[src/rtl/traffic_light_pkg.sv]
// Shared lamp codes, phase encoding and FSM state type for the traffic light
// monitor and the matching generator.
package traffic_light_pkg;

   // One-hot lamp codes as seen on lights[2:0] = {Red, Yellow, Green}
   localparam logic [2:0] LIGHT_GREEN  = 3'b001;
   localparam logic [2:0] LIGHT_YELLOW = 3'b010;
   localparam logic [2:0] LIGHT_RED    = 3'b100;

   typedef enum logic [1:0] {
      PH_GREEN   = 2'b00,
      PH_YELLOW  = 2'b01,
      PH_RED     = 2'b10,
      PH_UNKNOWN = 2'b11
   } phase_e;

   typedef enum logic {
      ST_SYNC  = 1'b0,
      ST_TRACK = 1'b1
   } state_e;

   // The only phase that may legally follow p
   function automatic phase_e next_phase(input phase_e p);
      case (p)
         PH_GREEN:  return PH_YELLOW;
         PH_YELLOW: return PH_RED;
         PH_RED:    return PH_GREEN;
         default:   return PH_UNKNOWN;
      endcase
   endfunction

endpackage

[src/rtl/traffic_light_decode.sv]
// Combinational one-hot check and lamp-code to phase decode.
module traffic_light_decode
   import traffic_light_pkg::*;
(
   input  logic [2:0] code_i,
   output logic       valid_o,
   output phase_e     phase_o
);

   // 000 and multi-hot codes are invalid and decode to PH_UNKNOWN
   always_comb begin
      valid_o = 1'b1;
      phase_o = PH_UNKNOWN;
      case (code_i)
         LIGHT_GREEN:  phase_o = PH_GREEN;
         LIGHT_YELLOW: phase_o = PH_YELLOW;
         LIGHT_RED:    phase_o = PH_RED;
         default:      valid_o = 1'b0;
      endcase
   end

endmodule

[src/rtl/traffic_light_monitor.sv]
// Traffic light sequence monitor: locks onto a valid lamp code, then checks
// order (G->Y->R->G), minimum/maximum dwell per phase, and counts full cycles.
// Expects MAX_DWELL >= MIN_DWELL >= 1.
module traffic_light_monitor
   import traffic_light_pkg::*;
#(
   parameter int MIN_DWELL = 1,
   parameter int MAX_DWELL = 8,
   parameter int CNT_W     = 8
) (
   input  logic             clk,
   input  logic             reset,
   input  logic [2:0]       lights,
   input  logic             err_clr,
   output logic [1:0]       phase,
   output logic             locked,
   output logic             err_code,
   output logic             err_seq,
   output logic             err_dwell,
   output logic             err_sticky,
   output logic [CNT_W-1:0] cycle_count
);

   // Dwell must be able to hold MAX_DWELL+1, the value that flags overstay
   localparam int DW_W = $clog2(MAX_DWELL + 2);
   localparam logic [DW_W-1:0] DW_MIN  = DW_W'(MIN_DWELL);
   localparam logic [DW_W-1:0] DW_OVER = DW_W'(MAX_DWELL + 1);
   localparam logic [DW_W-1:0] DW_ONE  = DW_W'(1);

   logic   code_valid;
   phase_e code_phase;

   state_e           state_q,     state_d;
   phase_e           phase_q,     phase_d;
   logic [DW_W-1:0]  dwell_q,     dwell_d;
   logic [CNT_W-1:0] count_q,     count_d;
   logic             err_code_q,  err_code_d;
   logic             err_seq_q,   err_seq_d;
   logic             err_dwell_q, err_dwell_d;
   logic             sticky_q,    sticky_d;
   logic [DW_W-1:0]  dwell_inc;

   traffic_light_decode u_decode (
      .code_i  (lights),
      .valid_o (code_valid),
      .phase_o (code_phase)
   );

   assign dwell_inc = dwell_q + DW_ONE;

   // Next-state: each branch raises at most one error pulse; any error drops to SYNC
   always_comb begin
      state_d     = state_q;
      phase_d     = phase_q;
      dwell_d     = dwell_q;
      count_d     = count_q;
      err_code_d  = 1'b0;
      err_seq_d   = 1'b0;
      err_dwell_d = 1'b0;
      case (state_q)
         ST_SYNC: begin
            if (code_valid) begin
               state_d = ST_TRACK;
               phase_d = code_phase;
               dwell_d = DW_ONE;
            end else begin
               phase_d = PH_UNKNOWN;
               dwell_d = '0;
            end
         end
         default: begin
            if (!code_valid) begin
               err_code_d = 1'b1;
            end else if (code_phase == phase_q) begin
               // Dwell saturates at MAX_DWELL+1; reaching it is the overstay
               dwell_d = dwell_inc;
               if (dwell_inc == DW_OVER) err_dwell_d = 1'b1;
            end else if (code_phase == next_phase(phase_q) && dwell_q >= DW_MIN) begin
               phase_d = code_phase;
               dwell_d = DW_ONE;
               if (phase_q == PH_RED) count_d = count_q + 1'b1;
            end else begin
               err_seq_d = 1'b1;
            end
            if (err_code_d || err_seq_d || err_dwell_d) begin
               state_d = ST_SYNC;
               phase_d = PH_UNKNOWN;
            end
         end
      endcase
      // A new error wins over a simultaneous clear
      if (err_code_d || err_seq_d || err_dwell_d) sticky_d = 1'b1;
      else if (err_clr)                           sticky_d = 1'b0;
      else                                        sticky_d = sticky_q;
   end

   // State and registered outputs, synchronous reset overriding everything
   always_ff @(posedge clk) begin
      if (reset) begin
         state_q     <= ST_SYNC;
         phase_q     <= PH_UNKNOWN;
         dwell_q     <= '0;
         count_q     <= '0;
         err_code_q  <= 1'b0;
         err_seq_q   <= 1'b0;
         err_dwell_q <= 1'b0;
         sticky_q    <= 1'b0;
      end else begin
         state_q     <= state_d;
         phase_q     <= phase_d;
         dwell_q     <= dwell_d;
         count_q     <= count_d;
         err_code_q  <= err_code_d;
         err_seq_q   <= err_seq_d;
         err_dwell_q <= err_dwell_d;
         sticky_q    <= sticky_d;
      end
   end

   assign phase       = phase_q;
   assign locked      = (state_q == ST_TRACK);
   assign err_code    = err_code_q;
   assign err_seq     = err_seq_q;
   assign err_dwell   = err_dwell_q;
   assign err_sticky  = sticky_q;
   assign cycle_count = count_q;

endmodule

[config.mk]
export PLATFORM = asap7
export DESIGN_NAME = traffic_light_monitor
export DESIGN_NICKNAME = d
export VERILOG_FILES = /design/src/rtl/traffic_light_pkg.sv /design/src/rtl/traffic_light_decode.sv /design/src/rtl/traffic_light_monitor.sv
export SDC_FILE = /design/constraint.sdc
export NUM_CORES = 1
export LEC_CHECK = 0
export BUFFER_PORTS_ARGS = -buffer_cell BUFx2_ASAP7_75t_R
export CAP_MARGIN = 20
export CORE_MARGIN = 1
export CORE_UTILIZATION = 56
export CORNER = BC
export DETAILED_ROUTE_END_ITERATION = 10
export GPL_ROUTABILITY_DRIVEN = 0
export GPL_TIMING_DRIVEN = 0
export PLACE_DENSITY = 0.8
export SLEW_MARGIN = 20
export SYNTH_ARGS = -nofsm -noshare
export SYNTH_HDL_FRONTEND = slang
export SYNTH_SLANG_ARGS = --single-unit
[constraint.sdc]
# times in ps, capacitances in fF
create_clock -name clk -period 290 [get_ports clk]
set_input_delay 14.5 -clock clk [delete_from_list [all_inputs] [get_ports clk]]
set_output_delay 14.5 -clock clk [all_outputs]
set_load 2 [all_outputs]
# Word level (Yosys, flattened, before mapping)
# Cells that the tools add are included.
dict set report word_totals {
  word_cells 71
  in_bits 6
  output_inout_bits 15
  regBits 19
}
dict set report op_classes {
  n_reduce_logical 11
  eq_ne 13
  n_addsub 2
  n_lt_le_gt_ge 1
  n_mux 35
  n_bitwise 1
}
# op count
set ops {}
lappend ops {{2-to-1 mux 1 bit} 20}
lappend ops {{2-to-1 mux 2 bit} 9}
lappend ops {{2-to-1 mux 4 bit} 4}
lappend ops {{case mux 2 bit (3 select lines)} 2}
lappend ops {{adder 8 x 1 -> 8 bit, second input constant} 1}
lappend ops {{inequality test 3 x 1 -> 1 bit, second input constant} 2}
lappend ops {{inequality test 3 x 2 -> 1 bit, second input constant} 2}
lappend ops {{AND reduction 5 bit} 1}
lappend ops {{adder 4 x 1 -> 4 bit, second input constant} 1}
lappend ops {{== test 2 bit} 2}
lappend ops {{== test 4 bit, second input constant} 1}
lappend ops {{greater-or-equal comparator 4 x 1 -> 1 bit, second input constant} 1}
lappend ops {{logical OR 1 bit} 4}
lappend ops {{== test 3 x 1 -> 1 bit, second input constant} 1}
lappend ops {{== test 3 x 2 -> 1 bit, second input constant} 1}
lappend ops {{== test 3 bit, second input constant} 1}
lappend ops {{AND reduction 3 bit} 1}
lappend ops {{OR reduction 3 bit} 1}
lappend ops {{== test 2 x 1 -> 1 bit, second input constant} 1}
lappend ops {{== test 2 bit, second input constant} 1}
lappend ops {{zero test 2 bit} 1}
lappend ops {{inequality test 2 bit, second input constant} 1}
lappend ops {{AND reduction 2 bit} 1}
lappend ops {{nonzero test 2 bit} 1}
lappend ops {{2 further kinds} 2}

# Depth between registers and ports, before layout
dict set report logic_depth {
  ltp_word 16
  mapped_depth 7
  ltp_nobuf 6
}

# Hierarchy
# A second synthesis with hierarchy kept.
dict set report hier_totals {
  cells_unflattened 127
  area_unflattened_um2 15.630
}
# module cells_each area_per_inst_um2 n_inst seq_area_each_um2
set by_module_without_submodules {}
lappend by_module_without_submodules {traffic_light_monitor 120 14.711 1 5.540}
lappend by_module_without_submodules {traffic_light_decode 7 0.919 1 0.000}

# Least setup slack after synthesis
# Ideal clock, no wire load.
dict set report synth_path {
  path_kind {register to register}
  startpoint {register phase_q[0] (netlist: phase[0])}
  endpoint {register count_q[7] (netlist: cycle_count[7])}
  required_ps 274.8
  path_stages_with_launch 8
  path_buffers 1
  path_slack_ps 79.3
  arrival_ps 195.5
  setup_ps 15.2
  synth_period_minus_slack_ps 210.7
  path_cell_list {DFFHQNx1 BUFx3 XNOR2x1 OR3x1 AO22x2 OR5x1 OAI21x1 AND3x2}
}
dict set report synth_via {
  elab_chain_cells 8
  elab_cells_between_ends 12
  cone_classes {4 x eq/ne; 4 x mux; 1 x bitwise; 3 x reduce/logical}
}
# element line
set synth_rtl {}
lappend synth_rtl {{start, declared} traffic_light_monitor.sv:34} ;# phase_e phase_q, phase_d;
lappend synth_rtl {{start signal, assigned} traffic_light_monitor.sv:110} ;# phase_q <= phase_d;
lappend synth_rtl {{== test 2 bit, or another cell as far along} {traffic_light_pkg.sv:24, traffic_light_monitor.sv:81}}
lappend synth_rtl {{case mux 2 bit (3 select lines)} traffic_light_pkg.sv:24} ;# case (p)
lappend synth_rtl {{2-to-1 mux 2 bit} traffic_light_monitor.sv:74} ;# end else if (code_phase == phase_q) begin
lappend synth_rtl {{2-to-1 mux 2 bit} traffic_light_monitor.sv:72} ;# if (!code_valid) begin
lappend synth_rtl {{2-to-1 mux 2 bit} traffic_light_monitor.sv:60} ;# case (state_q)
lappend synth_rtl {{== test 2 bit} traffic_light_monitor.sv:78} ;# end else if (code_phase == next_phase(phase_q) && dwell_q >= DW_MIN) begin
lappend synth_rtl {{logical AND 1 bit} traffic_light_monitor.sv:78}
lappend synth_rtl {{AND reduction 5 bit (no line) (*)} --}
lappend synth_rtl {{end signal, assigned} traffic_light_monitor.sv:112} ;# count_q <= count_d;
lappend synth_rtl {{end, declared} traffic_light_monitor.sv:36} ;# logic [CNT_W-1:0] count_q, count_d;
# Mark *: on every way between the ends. The rest lies on a longest branch, timed or not. The select of a mux whose other input is x is not followed.
# A chain may end at the register's enable or synchronous reset.

# Worst setup path after layout
dict set report layout_path {
  startpoint {register phase_q[1] (netlist: phase[1])}
  endpoint {register dwell_q[2]}
}
dict set report layout_via {
  elab_chain_cells 9
  elab_cells_between_ends 15
  cone_classes {5 x eq/ne; 7 x mux; 3 x reduce/logical}
}
# element line
set layout_rtl {}
lappend layout_rtl {{== test 2 bit, or another cell as far along} traffic_light_pkg.sv:24}
lappend layout_rtl {{case mux 2 bit (3 select lines)} traffic_light_pkg.sv:24}
lappend layout_rtl {{2-to-1 mux 2 bit} traffic_light_monitor.sv:74}
lappend layout_rtl {{2-to-1 mux 2 bit} traffic_light_monitor.sv:72}
lappend layout_rtl {{2-to-1 mux 2 bit} traffic_light_monitor.sv:60}
lappend layout_rtl {{== test 2 bit} traffic_light_monitor.sv:78}
lappend layout_rtl {{logical AND 1 bit} traffic_light_monitor.sv:78}
lappend layout_rtl {{inequality test 3 x 1 -> 1 bit (no line)} --}
lappend layout_rtl {{AND reduction 2 bit (no line)} --}
lappend layout_rtl {{end signal, assigned} traffic_light_monitor.sv:111} ;# dwell_q <= dwell_d;
lappend layout_rtl {{end, declared} traffic_light_monitor.sv:35} ;# logic [DW_W-1:0] dwell_q, dwell_d;
# Several ways; a longest one is shown, not always the timed one. The select of a mux whose other input is x is not followed.

==> impl_metrics.tcl <==
set metrics [dict create \
    outcome "completed" \
    holdPathStages 3 \
    fp.dieArea_sq_um 58.19 \
    rsz0062_at_grt "no" \
    setup_viol 0 \
    num_vias 1290 \
    worst_pin_slew_ps 44.04 \
    cts_setup_buffers 0 \
    drive_above_1_share_pct 40.85 \
    relSlewSlack_pct 86.24 \
    p_sw_uw 68.45 \
    io_buffers 17 \
    dp_cells 198 \
    initial_utilization_pct 59.08 \
    report.final.slew_viol_count 0 \
    ys.flop_type "DFFHQNx1" \
    hold_violations 0 \
    finalCritPeriodShare_pct 76.06 \
    p_per_area_nw_per_um2 10770 \
    synth.avg_cell_area_sq_um 0.1258 \
    min-delay-start "reset" \
    final_nets 171 \
    register_area_sq_um 5.540 \
    critPathRequiredTime_ps 314 \
    ys_ff_latch 19 \
    grt_pass1_wl_microns 515 \
    syn_to_final_growth_pct 16.02 \
    async_flop_share_pct 0 \
    min_to "err_code$_SDFF_PP0_" \
    fp.dieW_microns 7.628 \
    regToRegEndpoint "dwell_q[2]$_SDFFE_PP0P_" \
    syn_inst 141 \
    drt-total-wl_microns 292 \
    cp_max_fo 8 \
    fmaxAchievable_mhz 4534 \
    clkPwrFrac_pct 22.4 \
    n_fill_cell 171 \
    syn_nets 147 \
    rrSetupSlack_ps 69 \
    grt.total_usage_pct 6.556 \
    drt_iter0_drc 14 \
    yosysWarningCount 1 \
    worstHoldPathType "in -> reg" \
    total_power_uw 221.7 \
    pwr-share-seq_pct 47.9 \
    cts.htree.levels 1 \
    r2r_start "phase[1]$_SDFFE_PP1P_" \
    grt_pass1_vias 1260 \
    design.core.area_sq_um 30.03 \
    multi_input_area_sq_um 10.45 \
    ir_drop_mv 6.397 \
    startpoint_type "register" \
    die_h_microns 7.628 \
    grt_max_degree 11 \
    ioPinCount 21 \
    rows 20 \
    cap_violations 0 \
    detail-route-antenna-nets 0 \
    yosysUniqueCellTypes 36 \
    clock_latency_ps 33 \
    worstSetupEndpointType "register" \
    clockRootBuffer "BUFx2" \
    pre_cts_ws_ps 67.92 \
    worstPathArrival_ps 245 \
    period_minus_slack_ps 220.6 \
    cts_tree "done" \
    clk_pin_slew_ps 24 \
    clockBufferDepth 2 \
    dp_hpwl_microns 233.2 \
    cts.sinks 19 \
    grt_remaining_overflow 0 \
    synth_seq_area_share_pct 31.22 \
    netSwitchingFraction_pct 30.88 \
    num_antenna_cells 0 \
    power_leakage_nw 12.66 \
    comb_power_share_pct 29.8 \
    r2r_cells 6 \
    wl_per_cell_microns 1.431 \
    cts_buffers 3 \
    power.internal_uw 153.2 \
    crit_type "reg -> reg" \
    finalSetupTns_ps 0 \
    post_drt_via_cell_ratio 6.324 \
    final.setup.worst_slack_ps 69.43 \
    clock_skew_ps 2.111 \
    stdcell_count 204 \
    drcViolationCount 0 \
    first_pass_iters 2 \
    synthesis.area_sq_um 17.74 \
]
## Yosys cell counts (all sizes together) (5+ instances only)
| cell type | number | area share, % |
|---|---|---|
| DFFHQN | 19 | 31 |
| OR4 | 6 | 3.7 |
| INV | 24 | 6.0 |
| OR3 | 9 | 4.7 |
| NAND2 | 5 | 2.5 |
| AND3 | 6 | 3.0 |
| OR2 | 8 | 4.1 |
| OAI21 | 6 | 3.9 |
| XNOR2 | 8 | 7.6 |
| BUF | 7 | 3.9 |
| NOR2 | 5 | 2.5 |
| OA21 | 6 | 3.5 |
## through the flow
step / hold WS, ps / utilization [%] / cell area, sq um
finish: 8.978 / 68.54 / 20.59
detailed placement: 33.64 / 67.09 / 20.15
global route: 8.931 / 68.54 / 20.59
floorplan: 25.10 / - / 17.74
global placement: 33.50 / 67.09 / 20.15
CTS: 7.967 / 68.54 / 20.59
## cells by family after synthesis
kind of cell | Yosys count | share of synthesized area, %
buffers and inverters | 31 | 9.860
and+or+nand+nor | 49 | 26.13
xor gates and xnor gates | 9 | 8.463
DFF | 19 | 31.22
AOI/OAI and AO/OA | 33 | 24.32
## worst max-delay path by stage
| stage | endpoint | startpoint | cells after the start | slack (ps) |
|---|---|---|---|---|
| after floorplan | cycle_count[7]$_SDFFE_PP0P_ | phase[0]$_SDFFE_PP1P_ | 7 | 79 |
| after detailed placement | cycle_count[7]$_SDFFE_PP0P_ | phase[1]$_SDFFE_PP1P_ | 6 | 68 |
| after global routing | dwell_q[2]$_SDFFE_PP0P_ | phase[1]$_SDFFE_PP1P_ | 6 | 63 |
| after global placement | cycle_count[7]$_SDFFE_PP0P_ | phase[1]$_SDFFE_PP1P_ | 6 | 71 |
| final | dwell_q[2]$_SDFFE_PP0P_ | phase[1]$_SDFFE_PP1P_ | 6 | 69 |
| after CTS | cycle_count[7]$_SDFFE_PP0P_ | phase[1]$_SDFFE_PP1P_ | 6 | 71 |
## flip-flops by register name, indices dropped and copies added (netlist names)
name	flops
cycle_count	8
err_sticky	1
locked	1
phase	2
err_seq	1
dwell_q	4
err_dwell	1
err_code	1
## timing repair
item                                   CTS  global route
resized for setup                        0             0
endpoints found under the hold margin    3             0
hold buffers                             2             0
## per-layer routing
metal  wire (microns)  up-vias  share of wire, %  GRT usage, %
M7                  0        -                 0             0
M6                  0        0                 0             0
M5                 12        0               4.1         2.814
M4                 22       13               7.5         1.343
M3                145       62                50         14.13
M2                111      684                38         13.53
M1                  -      531                 -             -
## placed cells by master (no fill, tap or decap), types with 5 or more instances in the layout
cell type,synthesis,routed
AND3x1,5,5
OR2x2,7,7
OA21x2,6,6
DFFHQNx1,19,19
NOR2x1,5,5
OAI21x1,6,6
OR3x1,8,8
NAND2x1,5,5
INVx1,23,23
BUFx2,3,26
## critical path, cell delays in order (launching register included)
cell and delay (ps):
DFFHQNx1 57, INVx1 22, OR4x2 34, AO31x2 18, AO21x1 31, OR5x1 38, OAI22x1 11
## power groups by stage
stage,sequential (mW),clock [mW],combinational (mW)
detailed placement,0.110,0,0.0652
CTS,0.106,0.0498,0.0660
finish,0.106,0.0496,0.0660
global route,0.106,0.0528,0.0689
floorplan,0.110,0,0.0573
global placement,0.110,0,0.0642
## final cells by class
| type | instances | share of cell area, % |
|---|---|---|
| tap | 40 | 5.666 |
| sequential | 19 | 26.91 |
| clock buffer | 4 | 1.416 |
| buffer | 7 | 3.329 |
| inverter | 24 | 5.170 |
| multi-input combinational | 91 | 50.78 |
| timing repair buffer | 19 | 6.728 |
(Power assumes the default switching activity.)
